`src/rtl/arith_sched_if.sv`:
```
// Bus bundle for arith_sched: two requester channels and one response channel.
//   req0_* / req1_* : valid/ready handshake carrying op (3 bits) and operands a, b (W bits)
//   rsp_*           : valid/ready handshake carrying id (1 bit), result (2W bits), err (1 bit)
// master : the environment side (operand producers + result consumer)
// slave  : the scheduler side
interface arith_sched_if #(
  parameter int W = 4
);
  logic           req0_valid;
  logic           req0_ready;
  logic [2:0]     req0_op;
  logic [W-1:0]   req0_a;
  logic [W-1:0]   req0_b;

  logic           req1_valid;
  logic           req1_ready;
  logic [2:0]     req1_op;
  logic [W-1:0]   req1_a;
  logic [W-1:0]   req1_b;

  logic           rsp_valid;
  logic           rsp_ready;
  logic           rsp_id;
  logic [2*W-1:0] rsp_result;
  logic           rsp_err;

  modport master (
    output req0_valid, req0_op, req0_a, req0_b,
    output req1_valid, req1_op, req1_a, req1_b,
    output rsp_ready,
    input  req0_ready, req1_ready,
    input  rsp_valid, rsp_id, rsp_result, rsp_err
  );

  modport slave (
    input  req0_valid, req0_op, req0_a, req0_b,
    input  req1_valid, req1_op, req1_a, req1_b,
    input  rsp_ready,
    output req0_ready, req1_ready,
    output rsp_valid, rsp_id, rsp_result, rsp_err
  );
endinterface

```
`src/rtl/arith_sched.sv`:
```
// arith_sched: one shared arithmetic unit (ADD/SUB/MUL/DIV/MOD, W-bit unsigned operands)
// time-shared between two requesters with round-robin arbitration. ADD/SUB/MUL finish in
// one execute cycle; DIV/MOD use a restoring divider producing one quotient bit per cycle.
// Only one operation is in flight at a time; requests are accepted only while idle.
// Ports:
//   clk   : clock, rising edge
//   rst_n : asynchronous active-low reset
//   bus   : arith_sched_if slave modport (req0_*, req1_*, rsp_*)
module arith_sched #(
  parameter int W = 4
) (
  input  logic         clk,
  input  logic         rst_n,
  arith_sched_if.slave bus
);

  localparam int RW    = 2 * W;
  localparam int CNT_W = (W > 1) ? $clog2(W) : 1;

  localparam logic [2:0] OP_ADD = 3'd0;
  localparam logic [2:0] OP_SUB = 3'd1;
  localparam logic [2:0] OP_MUL = 3'd2;
  localparam logic [2:0] OP_DIV = 3'd3;
  localparam logic [2:0] OP_MOD = 3'd4;

  typedef enum logic [1:0] {
    IDLE = 2'd0,
    EXEC = 2'd1,
    DIVI = 2'd2,
    RESP = 2'd3
  } state_t;

  state_t state, state_nxt;

  logic             ptr;
  logic             gnt_any;
  logic             gnt_id;

  logic [2:0]       op_q;
  logic [W-1:0]     a_q;
  logic [W-1:0]     b_q;
  logic             id_q;

  logic [W-1:0]     rem_q;
  logic [W-1:0]     quo_q;
  logic [CNT_W-1:0] cnt_q;
  logic [W-1:0]     step_rem;
  logic [W-1:0]     step_quo;

  logic             rsp_id_q;
  logic [RW-1:0]    rsp_result_q;
  logic             rsp_err_q;

  logic             is_divmod;
  logic             exec_err;
  logic             exec_div;
  logic             div_last;

  // Single-cycle ops; SUB wraps to W bits with the upper half left at zero.
  function automatic logic [RW-1:0] fast_result(input logic [2:0] op,
                                                input logic [W-1:0] a,
                                                input logic [W-1:0] b);
    logic [RW-1:0] r;
    r = '0;
    case (op)
      OP_ADD:  r = RW'(a) + RW'(b);
      OP_SUB:  r[W-1:0] = a - b;
      OP_MUL:  r = RW'(a) * RW'(b);
      default: r = '0;
    endcase
    return r;
  endfunction

  // One restoring-division step: shift the next dividend bit (MSB of quo) into the
  // partial remainder, subtract the divisor when it fits and record the quotient bit.
  function automatic logic [2*W-1:0] div_step(input logic [W-1:0] rem,
                                              input logic [W-1:0] quo,
                                              input logic [W-1:0] dvs);
    logic [W:0]   sh;
    logic [W-1:0] q;
    sh = {rem, quo[W-1]};
    q  = quo << 1;
    if (sh >= {1'b0, dvs}) begin
      sh   = sh - {1'b0, dvs};
      q[0] = 1'b1;
    end
    return {sh[W-1:0], q};
  endfunction

  assign is_divmod = (op_q == OP_DIV) || (op_q == OP_MOD);
  assign exec_err  = (op_q > OP_MOD) || (is_divmod && (b_q == '0));
  assign exec_div  = is_divmod && (b_q != '0);
  assign div_last  = (cnt_q == CNT_W'(W - 1));

  always_comb begin
    {step_rem, step_quo} = div_step(rem_q, quo_q, b_q);
  end

  // Arbitration: a lone requester wins; on contention the pointer decides. Ready is
  // only offered while idle and is forced low while reset is asserted.
  always_comb begin
    gnt_any = 1'b0;
    gnt_id  = 1'b0;
    if (state == IDLE && rst_n) begin
      if (bus.req0_valid && bus.req1_valid) begin
        gnt_any = 1'b1;
        gnt_id  = ptr;
      end else if (bus.req0_valid) begin
        gnt_any = 1'b1;
        gnt_id  = 1'b0;
      end else if (bus.req1_valid) begin
        gnt_any = 1'b1;
        gnt_id  = 1'b1;
      end
    end
  end

  assign bus.req0_ready = gnt_any && !gnt_id;
  assign bus.req1_ready = gnt_any &&  gnt_id;

  always_comb begin
    state_nxt = state;
    case (state)
      IDLE: if (gnt_any) state_nxt = EXEC;
      EXEC: state_nxt = exec_div ? DIVI : RESP;
      DIVI: if (div_last) state_nxt = RESP;
      RESP: if (bus.rsp_ready) state_nxt = IDLE;
      default: state_nxt = IDLE;
    endcase
  end

  always_ff @(posedge clk or negedge rst_n) begin
    if (!rst_n) begin
      state <= IDLE;
      ptr   <= 1'b0;
    end else begin
      state <= state_nxt;
      if (gnt_any) ptr <= ~gnt_id;
    end
  end

  // Accept stage: capture the granted request
  always_ff @(posedge clk) begin
    if (gnt_any) begin
      id_q <= gnt_id;
      op_q <= gnt_id ? bus.req1_op : bus.req0_op;
      a_q  <= gnt_id ? bus.req1_a  : bus.req0_a;
      b_q  <= gnt_id ? bus.req1_b  : bus.req0_b;
    end
  end

  // Divider stage: EXEC seeds the dividend, DIVI iterates W times MSB first
  always_ff @(posedge clk) begin
    if (state == EXEC) begin
      rem_q <= '0;
      quo_q <= a_q;
      cnt_q <= '0;
    end else if (state == DIVI) begin
      rem_q <= step_rem;
      quo_q <= step_quo;
      cnt_q <= cnt_q + CNT_W'(1);
    end
  end

  // Response stage: registers stay untouched in RESP so the consumer sees stable data
  always_ff @(posedge clk or negedge rst_n) begin
    if (!rst_n) begin
      rsp_id_q     <= 1'b0;
      rsp_result_q <= '0;
      rsp_err_q    <= 1'b0;
    end else if (state == EXEC) begin
      rsp_id_q <= id_q;
      if (exec_err) begin
        rsp_result_q <= '1;
        rsp_err_q    <= 1'b1;
      end else if (!exec_div) begin
        rsp_result_q <= fast_result(op_q, a_q, b_q);
        rsp_err_q    <= 1'b0;
      end
    end else if (state == DIVI && div_last) begin
      rsp_result_q <= RW'((op_q == OP_DIV) ? step_quo : step_rem);
      rsp_err_q    <= 1'b0;
    end
  end

  assign bus.rsp_valid  = (state == RESP);
  assign bus.rsp_id     = rsp_id_q;
  assign bus.rsp_result = rsp_result_q;
  assign bus.rsp_err    = rsp_err_q;

endmodule

```
`src/flat_wrapper.sv`:
```
// flat-port wrapper written by rule: the top's interface ports become plain ports
module arith_sched_flat 
#(
  parameter int W = 4
)
  (clk, rst_n, bus_req0_valid, bus_req0_op, bus_req0_a, bus_req0_b, bus_req1_valid, bus_req1_op, bus_req1_a, bus_req1_b, bus_rsp_ready, bus_req0_ready, bus_req1_ready, bus_rsp_valid, bus_rsp_id, bus_rsp_result, bus_rsp_err);
  arith_sched_if #(.W(W)) bus_i ();
  input  logic clk;
  input  logic rst_n;
  input wire logic [$bits(bus_i.req0_valid)-1:0] bus_req0_valid;
  input wire logic [$bits(bus_i.req0_op)-1:0] bus_req0_op;
  input wire logic [$bits(bus_i.req0_a)-1:0] bus_req0_a;
  input wire logic [$bits(bus_i.req0_b)-1:0] bus_req0_b;
  input wire logic [$bits(bus_i.req1_valid)-1:0] bus_req1_valid;
  input wire logic [$bits(bus_i.req1_op)-1:0] bus_req1_op;
  input wire logic [$bits(bus_i.req1_a)-1:0] bus_req1_a;
  input wire logic [$bits(bus_i.req1_b)-1:0] bus_req1_b;
  input wire logic [$bits(bus_i.rsp_ready)-1:0] bus_rsp_ready;
  output wire logic [$bits(bus_i.req0_ready)-1:0] bus_req0_ready;
  output wire logic [$bits(bus_i.req1_ready)-1:0] bus_req1_ready;
  output wire logic [$bits(bus_i.rsp_valid)-1:0] bus_rsp_valid;
  output wire logic [$bits(bus_i.rsp_id)-1:0] bus_rsp_id;
  output wire logic [$bits(bus_i.rsp_result)-1:0] bus_rsp_result;
  output wire logic [$bits(bus_i.rsp_err)-1:0] bus_rsp_err;
  assign bus_i.req0_valid = bus_req0_valid;
  assign bus_i.req0_op = bus_req0_op;
  assign bus_i.req0_a = bus_req0_a;
  assign bus_i.req0_b = bus_req0_b;
  assign bus_i.req1_valid = bus_req1_valid;
  assign bus_i.req1_op = bus_req1_op;
  assign bus_i.req1_a = bus_req1_a;
  assign bus_i.req1_b = bus_req1_b;
  assign bus_i.rsp_ready = bus_rsp_ready;
  assign bus_req0_ready = bus_i.req0_ready;
  assign bus_req1_ready = bus_i.req1_ready;
  assign bus_rsp_valid = bus_i.rsp_valid;
  assign bus_rsp_id = bus_i.rsp_id;
  assign bus_rsp_result = bus_i.rsp_result;
  assign bus_rsp_err = bus_i.rsp_err;
  arith_sched #(.W(W)) u_core (.clk(clk), .rst_n(rst_n), .bus(bus_i));
endmodule
```
`config.mk`:
```
export PLATFORM = asap7
export DESIGN_NAME = arith_sched_flat
export DESIGN_NICKNAME = d
export VERILOG_FILES = /design/src/rtl/arith_sched_if.sv /design/src/rtl/arith_sched.sv /design/src/flat_wrapper.sv
export SDC_FILE = /design/constraint.sdc
export NUM_CORES = 1
export LEC_CHECK = 0
export ABC_AREA = 1
export BUFFER_PORTS_ARGS = -buffer_cell BUFx3_ASAP7_75t_R
export CORE_UTILIZATION = 63
export CORNER = TC
export CTS_CLUSTER_SIZE = 40
export DETAILED_ROUTE_END_ITERATION = 7
export GPL_ROUTABILITY_DRIVEN = 1
export GPL_TIMING_DRIVEN = 0
export PLACE_DENSITY = 0.87
export SETUP_SLACK_MARGIN = 40.0
export SKIP_CTS_REPAIR_TIMING = 1
export SYNTH_ARGS = -nofsm -noshare
export SYNTH_HDL_FRONTEND = slang
export SYNTH_SLANG_ARGS = --single-unit
```
`constraint.sdc`:
```
# times in ps, capacitances in fF
create_clock -name clk -period 649 [get_ports clk]
set_input_delay 129.8 -clock clk [delete_from_list [all_inputs] [get_ports clk]]
set_output_delay 129.8 -clock clk [all_outputs]
set_load 1 [all_outputs]
```
# Yosys cells after proc, flatten, opt, wreduce, memory -nomap -nowiden

Cells that the tools add are included.

Register bits: 35
Input bits: 27
Logic and storage cells: 80

$add $sub $neg: 4
Multipliers: 1
Magnitude comparators: 2
Equality and inequality tests: 12
Multiplexer cells: 30
Bitwise operators: 1
Reduce and logical (&&, ||, !) cells: 18

Operator list:

| kind                 | number |
|---|---|
| $mux W8              | 4 |
| $mux W4              | 6 |
| $mux W1              | 13 |
| $pmux W4 S3          | 1 |
| $mul A4 B4 Y8        | 1 |
| $pmux W2 S4          | 1 |
| $pmux W4 S2          | 1 |
| $sub A4 B4 Y4        | 2 |
| $logic_and A1 B1 Y1  | 7 |
| $eq A2 B2 Y1 const B | 3 |
| $eq A3 B2 Y1 const B | 2 |
| $mux W2              | 3 |
| $add A4 B4 Y5        | 1 |
| $ge A5 B4 Y1         | 1 |
| $logic_not A4 Y1     | 1 |
| $ne A2 B1 Y1 const B | 2 |
| $reduce_bool A2 Y1   | 2 |
| $reduce_bool A4 Y1   | 1 |
| $eq A3 B1 Y1 const B | 1 |
| $eq A3 B3 Y1 const B | 1 |
| $gt A3 B3 Y1 const B | 1 |
| $logic_not A3 Y1     | 1 |
| $mux W3              | 1 |
| $ne A3 B2 Y1 const B | 1 |
| other kinds (9)      | 10 |

# Logic depth before layout (Yosys ltp)

Gate-level depths: netlist (run 1).

Depth after elaboration: 6
Depth in mapped cells: 15
Depth with buffers taken out: 14

# Worst setup path after synthesis (run 1)

OpenSTA, ideal clock, no wires.

Kind: reg2reg
Start point: reg u_core.b_q[2]
End point: reg u_core.rsp_result_q[3], in the netlist u_core.bus.rsp_result[3]
Setup time: 27.5 ps
Arrival time: 437.7 ps
Data required time: 621.5 ps
Setup slack: 183.8 ps
Stages on the path, launching flop included: 12
Buffers on the path: 1
Path through: DFFHQNx1 -> BUFx6f -> NOR2x2 -> NAND2x1 -> NAND2x1 -> XOR2x2 -> FAx1 -> FAx1 -> NAND2x1 -> AND3x1 -> AO32x1 -> OAI22x1

Longest elaborated chain between the ends: 5
Elaborated cells between the ends (all ways): 19
Those cells by class: 3 x add/sub; 1 x mul; 1 x order compare; 1 x eq/ne; 7 x mux; 6 x reduce/logical

RTL lines:

| element                                      | line               | RTL |
|---|---|---|
| start: declaration                           | arith_sched.sv:41  | `logic [W-1:0] b_q;` |
| start signal: assignment                     | arith_sched.sv:148 | `b_q <= gnt_id ? bus.req1_b : bus.req0_b;` |
| $mul A4 B4 Y8, or another cell as far along  | arith_sched.sv:68  | `OP_MUL: r = RW'(a) * RW'(b);` |
| $pmux W4 S3, or another cell as far along    | arith_sched.sv:65  | `case (op)` |
| $mux W8, or another cell as far along        | arith_sched.sv:176 | `end else if (!exec_div) begin` |
| $mux W8, or another cell as far along        | arith_sched.sv:173 | `if (exec_err) begin` |
| $mux W8 or $reduce_and A2 Y1 (tied branches) | --                 |  |
| end signal: assignment                       | arith_sched.sv:177 | `rsp_result_q <= fast_result(op_q, a_q, b_q);` |
| end signal: assignment                       | arith_sched.sv:181 | `rsp_result_q <= RW'((op_q == OP_DIV) ? step_quo : step_rem);` |
| end: declaration                             | arith_sched.sv:51  | `logic [RW-1:0] rsp_result_q;` |

Parallel ways exist; a longest one is shown, timed or not. The select of a mux whose other input is x is not followed.
A chain may end at the register's enable or synchronous reset.

# Worst setup path in the final report (run 1)

Same ends and word-level chain as after synthesis.

==> results.py, run 1 <==
metrics = {
    "synthesis": {
        "yosysSeqAreaShare_pct": 28.0,
        "yosys_warnings": 1,
        "avgSynthCellArea_um2": 0.120,
        "ys_ff_latch": 35,
        "netlist_instances": 336,
        "synthArstFlopShare_pct": 37.1,
        "synth_ff_type": "DFFHQNx1",
        "ys_types": 38,
        "netlist_area_um2": 40.5,
    },
    "worst_hold_path": {
        "hp-start": "u_core.bus.rsp_result[3]",
        "holdPathStages": 1,
        "min_path_type": "reg2reg",
        "hold_end": "u_core.bus.rsp_result[3]",
    },
    "routing": {
        "drc_errors": 0,
        "wl_m2_um": 255,
        "routed.top_layer": "M5",
        "wl_um": 705,
        "vias": 2917,
        "post_drt_via_cell_ratio": 6.44,
        "initialDrtViolationCount": 94,
        "dr.pass1.iters": 4,
        "route.m3.wl_um": 358,
        "ant_nets": 0,
        "routed-wl-m4_um": 77,
        "wl_per_cell_um": 1.56,
    },
    "clock_tree": {
        "path_clk_slew_ps": 35,
        "clock-root-buffer": "BUFx2",
        "numCtsBuffers": 5,
        "clockBufferDepth": 2,
        "htreeDepth": 2,
        "tritoncts": "built",
        "clk_latency_ps": 54,
        "clock-sinks": 35,
    },
    "setup_path": {
        "ff2ff_path_depth": 11,
        "criticalPathCategory": "reg2reg",
        "cp.arrival_ps": 564,
        "cp_max_fo": 7,
        "cpMaxStageDelayCell": "FAx1",
        "crit_path_max_incr_delay_ps": 119,
        "path_cells": "BUFx6f, NOR2x2, NAND2x1, NAND2x1, XOR2x2, FAx1, FAx1, NAND2x1, AND3x1, AO32x1, OAI22x1",
        "worst_r2r_endpoint": "u_core.bus.rsp_result[3]",
        "ff2ff_setup_slack_ps": 135,
        "start_kind": "register",
        "crit_path_end_kind": "register",
        "r2r-start": "u_core.b_q[2]",
        "crit_top_cell": "NAND2x1",
        "cp_data_required_time_ps": 698,
    },
    "placement": {
        "dp.cells": 445,
        "dpl.hpwl_um": 602,
        "gp_congestion": 0.553,
        "place_area_um2": 46.1,
        "io_buffers": 39,
    },
    "final_layout": {
        "seq_area_um2": 11.3,
        "antenna_cells": 0,
        "final_area_um2": 46.7,
        "multiInputGateArea_um2": 24.7,
        "layout.nets": 430,
        "area_growth_pct": 15.5,
        "drive_above_1_share_pct": 24.6,
        "final_cells": 453,
        "fillers": 329,
    },
    "global_route": {
        "grt_pass1_vias": 2869,
        "overflow": 0,
        "grt_max_degree": 15,
        "grtUsageTotal_pct": 9.30,
        "grt_pass1_wl_mm": 1.22,
    },
    "sta": {
        "setup_viol": 0,
        "rsz0062_at_grt": "no",
        "period_share_pct": 79.2,
        "fin_crit_ps": 514,
        "fin_setup_tns_ps": 0,
        "slew_headroom_pct": 51.9,
        "finalMaxSlewViolations": 0,
        "max_freq_mhz": 1940,
        "skew_ps": 5.80,
        "hold_violations": 0,
        "max_slew.worst_pin.slew_ps": 154,
    },
    "outcome": {
        "status": "finished clean",
    },
    "floorplan": {
        "io_pins": 40,
        "fp-row-count": 29,
        "start_util_pct": 65.1,
        "dieWidth_um": 10.0,
        "core_area_um2": 62.2,
        "chipHeight_um": 10.0,
        "dieArea_um2": 100,
    },
    "job": {
        "max_cap_viol_count": 0,
    },
}
[layout by cell type, fill, tap and decap left out, types with 10 or more instances in the layout]
master	synthesis	final
INVx1	62	62
DFFASRHQNx1	13	13
OR3x1	10	10
TIEHIx1	1	13
AOI21x1	12	12
NAND2x1	31	31
AND3x1	16	16
AO21x1	22	22
OAI21x1	13	13
BUFx3	1	40
DFFHQNx1	22	22
NOR2x1	41	41
AO221x1	15	15
BUFx2	4	10
[metrics by stage]
stage | util (%) | setup WS (ps) | hold slack, ps
after CTS | 75.2 | 132 | 57.0
after global routing | 75.2 | 118 | 59.6
after floorplan | - | 184 | 55.8
final | 75.2 | 135 | 56.9
after global placement | 74.1 | 145 | 58.1
after detailed placement | 74.1 | 139 | 59.2
[layout make-up]
type / instances / area share [%]
tie cells: 13 / 1.22
repair buffers: 39 / 7.30
multi-input cells: 223 / 52.8
flip-flops and latches: 35 / 24.3
plain buffers: 11 / 2.87
well taps: 58 / 3.62
clock buffers: 7 / 1.19
clock inverters: 1 / 0.218
inverters: 66 / 6.49
[per-layer routing]
metal / up-vias / track usage, %
M5: 0 / 2.04
M2: 1582 / 20.1
M6: 0 / 0
M3: 149 / 19.6
M1: 1171 / -
M4: 15 / 3.10
M7: - / 0
[worst max path at each step]
stage | to | start | cells past startpoint
4_1_cts | u_core.bus.rsp_result[3] | u_core.b_q[2] | 11
2_1_floorplan | u_core.bus.rsp_result[3] | u_core.b_q[2] | 11
5_1_grt | u_core.bus.rsp_result[3] | u_core.b_q[2] | 11
3_3_place_gp | u_core.bus.rsp_result[3] | u_core.b_q[2] | 11
6_report | u_core.bus.rsp_result[3] | u_core.b_q[2] | 11
3_5_place_dp | u_core.bus.rsp_result[3] | u_core.b_q[2] | 11
[critical path, delay by kind of cell (launching register included)]
kind	cells	cell delay (ps)
fa+ha+maj	2	237
simple gates	5	94
flops	1	69
compound gates	2	42
xor+xnor	1	37
buf+inv	1	29
[Yosys cell counts, drive strengths merged, types with 5 or more instances]
library cell / n / area share, %
AOI21: 12 / 3.5
AND2: 6 / 1.3
AO221: 15 / 5.4
AO21: 23 / 5.0
FA: 9 / 4.5
AND3: 16 / 3.5
OAI21: 13 / 3.7
NOR2: 46 / 11
XOR2: 12 / 4.9
BUF: 11 / 3.3
AO22: 5 / 1.6
OA21: 6 / 1.5
INV: 66 / 7.5
NAND2: 32 / 7.1
DFFASRHQN: 13 / 12
DFFHQN: 22 / 16
OR3: 10 / 2.2
[state kept, by name, indices dropped and copies added, names as in the netlist, 2 cells and up]
register / flops
u_core.b_q: 4
u_core.bus.rsp_result: 8
u_core.state: 2
u_core.cnt_q: 2
u_core.a_q: 4
u_core.quo_q: 4
u_core.rem_q: 4
u_core.op_q: 3
[kinds of logic (layout without fill, tap and decap cells)]
family,count (synthesis),after routing,synth area share (%)
AO/OA/AOI/OAI,83,83,23.8
XOR/XNOR,15,15,6.05
adder cells (fa/ha/maj),10,10,4.86
buffers and inverters,77,124,10.8
flip-flops,35,35,28.0
other,1,13,0.108
AND/OR/NAND/NOR,115,115,26.3
Power of run 1 is not shown: default switching activity piles up to over one toggle a cycle in this logic, so the estimate is an artifact.
==> inputs of run 2 (changes only) <==
- CORE_UTILIZATION: 63 -> 53
- PLACE_DENSITY: 0.87 -> 0.78
- clock period: 649 -> 440 ps (I/O delays scaled with it)
==> results.py, run 2 (synthesis gave the netlist of run 1 again) <==
metrics = {
    "outcome": {
        "status": "finished clean",
    },
    "global_route": {
        "grtUsageTotal_pct": 8.24,
        "grt_pass1_vias": 2867,
        "overflow": 0,
        "grt_max_degree": 15,
        "grt_pass1_wl_mm": 1.24,
    },
    "setup_path": {
        "ff2ff_path_depth": 12,
        "cp_top_family": "adder cells",
        "cp.arrival_ps": 456,
        "worst_r2r_endpoint": "u_core.bus.rsp_result[3]",
        "path_buf_inv": 2,
        "r2r-start": "u_core.b_q[2]",
        "ff2ff_setup_slack_ps": 33,
        "cp_data_required_time_ps": 489,
        "crit_cells": 12,
        "cpMaxStageDelayCell": "FAx1",
        "crit_end": "u_core.bus.rsp_result[3]",
        "critPathLaunch": "u_core.b_q[2]",
        "crit_path_end_kind": "register",
        "path_cells": "BUFx6f, NOR2x2, NAND2x2, NAND2x1, XOR2x2, FAx1, BUFx3, FAx1, NAND2x1, AND3x1, AO32x1, OAI22x1",
        "cp_max_fo": 6,
        "crit_path_max_incr_delay_ps": 66,
        "start_kind": "register",
        "criticalPathCategory": "reg2reg",
    },
    "sta": {
        "fin_crit_ps": 407,
        "whs_ps": 25.9,
        "rsz0062_at_grt": "yes",
        "slew_headroom_pct": 76.8,
        "skew_ps": 5.29,
        "max_freq_mhz": 2460,
        "period_share_pct": 92.5,
        "finalMaxSlewViolations": 0,
        "max_slew.worst_pin.slew_ps": 74.2,
        "hold_violations": 0,
        "setup_viol": 0,
    },
    "final_layout": {
        "layout.nets": 449,
        "antenna_cells": 0,
        "final_cell_mix": "BUFx3, INVx1, NOR2x1",
        "drive_above_1_share_pct": 30.0,
        "seq_area_um2": 11.4,
        "layout_commonest_cell": "BUFx3",
        "multiInputGateArea_um2": 24.7,
        "fillers": 397,
        "area_growth_pct": 21.4,
        "largest_reg_flops": 8,
    },
    "routing": {
        "initialDrtViolationCount": 94,
        "drc_errors": 0,
        "dr.pass1.iters": 4,
        "ant_nets": 0,
        "wl_um": 749,
        "post_drt_via_cell_ratio": 6.27,
        "vias": 2999,
        "wl_per_cell_um": 1.57,
    },
    "placement": {
        "gp_congestion": 0.557,
        "dpl.hpwl_um": 603,
        "io_buffers": 39,
    },
    "job": {
        "max_cap_viol_count": 0,
    },
    "worst_hold_path": {
        "min_path_type": "in2async",
    },
    "clock_tree": {
        "clock-sinks": 35,
        "tritoncts": "built",
        "path_clk_slew_ps": 35,
        "clk_latency_ps": 54,
        "clockBufferDepth": 2,
        "numCtsBuffers": 5,
        "clock-root-buffer": "BUFx2",
        "htreeDepth": 2,
    },
    "floorplan": {
        "core_area_um2": 75.1,
        "start_util_pct": 53.9,
        "dieWidth_um": 10.7,
        "chipHeight_um": 10.7,
        "fp-row-count": 32,
        "io_pins": 40,
        "dieArea_um2": 115,
    },
}
## run 2: cell types whose count changed in the layout (fill, tap and decap cells not counted), moves of 2 or more
cell,delta
INVx1,-4
BUFx3,+19
DFFHQNx1,-2
INVx2,+4
DFFHQNx2,+2
## run 2: worst min-delay path by stage
| stage | startpoint | endpoint | slack (ps) |
|---|---|---|---|
| final | rst_n | u_core.bus.rsp_result[6] | 26 |
| after global routing | rst_n | u_core.bus.rsp_result[3] | 24 |
| after CTS | rst_n | u_core.bus.rsp_result[6] | 25 |
| after detailed placement | u_core.bus.rsp_result[2] | u_core.bus.rsp_result[2] | 60 |
| after global placement | u_core.bus.rsp_result[3] | u_core.bus.rsp_result[3] | 58 |
| after floorplan | u_core.bus.rsp_result[3] | u_core.bus.rsp_result[3] | 56 |
## run 2: final cells by class
cell class | count | area share [%]
plain buffers | 11 | 2.67
clock buffers | 8 | 2.20
inverters | 66 | 6.29
multi-input cells | 223 | 50.4
flip-flops and latches | 35 | 23.2
well taps | 64 | 3.80
tie cells | 13 | 1.16
repair buffers | 58 | 10.3
## run 2: routing by layer
metal	routed length [µm]	share of wire (%)	track usage (%)	vias to the layer above
M1	-	-	-	1212
M2	270	36	17.9	1629
M3	380	51	17.3	142
M4	84	11	3.16	16
M5	13	1.7	1.79	0
M6	0	0	0	0
M7	0	0	0	-
## run 2: through the flow
stage / area (µm²) / setup slack, ps / util, % / std cells / setup TNS [ps]
after floorplan: 41.0 / -2.44 / - / 348 / -2.44
after global placement: 46.3 / -42.5 / 61.6 / 451 / -92.3
after detailed placement: 46.3 / -46.8 / 61.6 / 451 / -116
after CTS: 47.4 / -55.2 / 63.1 / 459 / -139
after global routing: 49.1 / 15.6 / 65.4 / 478 / 0
final: 49.1 / 33.1 / 65.4 / 478 / 0
Power of run 2 is left out for the same reason.
==> inputs of run 3 (changes only) <==
- CELL_PAD_IN_SITES_DETAIL_PLACEMENT: unset -> 1
- CELL_PAD_IN_SITES_GLOBAL_PLACEMENT: unset -> 1
- CORE_UTILIZATION: 53 -> 41
- PLACE_DENSITY: 0.78 -> unset
- PLACE_DENSITY_LB_ADDON: unset -> 0.1
==> results.py, run 3 (synthesis gave the netlist of run 1 again) <==
metrics = {
    "setup_path": {
        "cp_top_family": "adder cells",
        "start_kind": "register",
        "cp_data_required_time_ps": 493,
        "crit_path_end_kind": "register",
        "criticalPathCategory": "reg2reg",
        "cp.arrival_ps": 462,
        "worst_r2r_endpoint": "u_core.bus.rsp_result[3]",
        "cpMaxStageDelayCell": "FAx1",
        "crit_path_max_incr_delay_ps": 71,
        "ff2ff_setup_slack_ps": 31,
        "path_cells": "BUFx6f, NOR2x2, NAND2x2, NAND2x1, XOR2x2, FAx1, BUFx3, FAx1, NAND2x1, AND3x1, AO32x1, OAI22x1",
        "cp_max_fo": 6,
        "ff2ff_path_depth": 12,
        "crit_cells": 12,
        "r2r-start": "u_core.b_q[2]",
        "path_buf_inv": 2,
    },
    "final_layout": {
        "drive_above_1_share_pct": 29.4,
        "layout.nets": 447,
        "largest_reg_flops": 8,
        "area_growth_pct": 20.8,
        "multiInputGateArea_um2": 24.7,
        "final_cell_mix": "INVx1, BUFx3, NOR2x1",
        "antenna_cells": 0,
        "seq_area_um2": 11.4,
        "layout_commonest_cell": "INVx1",
        "fillers": 725,
    },
    "global_route": {
        "overflow": 0,
        "grt_pass1_vias": 2909,
        "grtUsageTotal_pct": 7.44,
        "grt_max_degree": 15,
        "grt_pass1_wl_mm": 1.35,
    },
    "placement": {
        "gp_congestion": 0.529,
        "dpl_worst_slack_ps": -44.8,
        "dpl.hpwl_um": 677,
        "io_buffers": 39,
    },
    "clock_tree": {
        "clockBufferDepth": 2,
        "htreeDepth": 2,
        "clock-sinks": 35,
        "clk_latency_ps": 54,
        "clock-root-buffer": "BUFx2",
        "tritoncts": "built",
        "numCtsBuffers": 5,
        "path_clk_slew_ps": 40,
    },
    "floorplan": {
        "dieArea_um2": 142,
        "dieWidth_um": 11.9,
        "io_pins": 40,
        "fp-row-count": 36,
        "chipHeight_um": 11.9,
        "start_util_pct": 42.1,
        "core_area_um2": 96.1,
    },
    "sta": {
        "setup_viol": 0,
        "slew_headroom_pct": 73.5,
        "rsz0062_at_grt": "yes",
        "period_share_pct": 93.0,
        "fin_ws_ps": 30.8,
        "fin_crit_ps": 409,
        "hold_violations": 0,
        "finalMaxSlewViolations": 0,
        "max_freq_mhz": 2440,
        "skew_ps": 5.51,
        "max_slew.worst_pin.slew_ps": 84.8,
    },
    "routing": {
        "initialDrtViolationCount": 74,
        "vias": 2962,
        "wl_um": 819,
        "drc_errors": 0,
        "post_drt_via_cell_ratio": 6.12,
        "ant_nets": 0,
        "dr.pass1.iters": 3,
        "wl_per_cell_um": 1.69,
    },
    "job": {
        "max_cap_viol_count": 0,
    },
    "outcome": {
        "status": "finished clean",
    },
    "worst_hold_path": {
        "min_path_type": "in2async",
    },
}
[run 3: worst max path at each step]
stage                  start                  endpoint  slack, ps
6_report       u_core.b_q[2]  u_core.bus.rsp_result[3]         31
5_1_grt        u_core.b_q[2]  u_core.bus.rsp_result[3]         16
4_1_cts        u_core.b_q[2]  u_core.bus.rsp_result[3]        -49
3_5_place_dp   u_core.b_q[2]  u_core.bus.rsp_result[3]        -45
3_3_place_gp   u_core.b_q[2]  u_core.bus.rsp_result[3]        -42
2_1_floorplan  u_core.b_q[2]  u_core.bus.rsp_result[3]         -2
[run 3: stage by stage]
step                cells  area [µm²]  utilization (%)  setup TNS (ps)  hold slack [ps]
floorplan             348        41.0                -           -2.44             55.8
global placement      459        46.5             48.5           -93.3             58.1
detailed placement    459        46.5             48.5            -115             58.8
CTS                   467        47.3             49.2            -129             24.0
global route          484        48.9             50.9               0             20.9
finish                484        48.9             50.9               0             22.8
[run 3: worst reg2reg max path, stage delays in order, from the launching register on]
cell,delay (ps)
DFFHQNx1,64
BUFx6f,25
NOR2x2,16
NAND2x2,16
NAND2x1,11
XOR2x2,30
FAx1,71
BUFx3,29
FAx1,60
NAND2x1,19
AND3x1,25
AO32x1,28
OAI22x1,15
[run 3: layout make-up]
| class | count | area share, % |
|---|---|---|
| Tie cell | 13 | 1.16 |
| Clock inverter | 2 | 0.358 |
| Clock buffer | 6 | 1.16 |
| Tap cell | 72 | 4.29 |
| Buffer | 11 | 2.83 |
| Timing Repair Buffer | 56 | 10.0 |
| Inverter | 66 | 6.29 |
| Multi-Input combinational cell | 223 | 50.6 |
| Sequential cell | 35 | 23.3 |
[run 3: layer usage]
| metal | routed length [µm] | track usage [%] |
|---|---|---|
| M2 | 340 | 16.8 |
| M3 | 408 | 15.5 |
| M4 | 62 | 2.59 |
| M5 | 8 | 1.13 |
| M6 | 0 | 0 |
| M7 | 0 | 0 |
Power of run 3 is left out for the same reason.
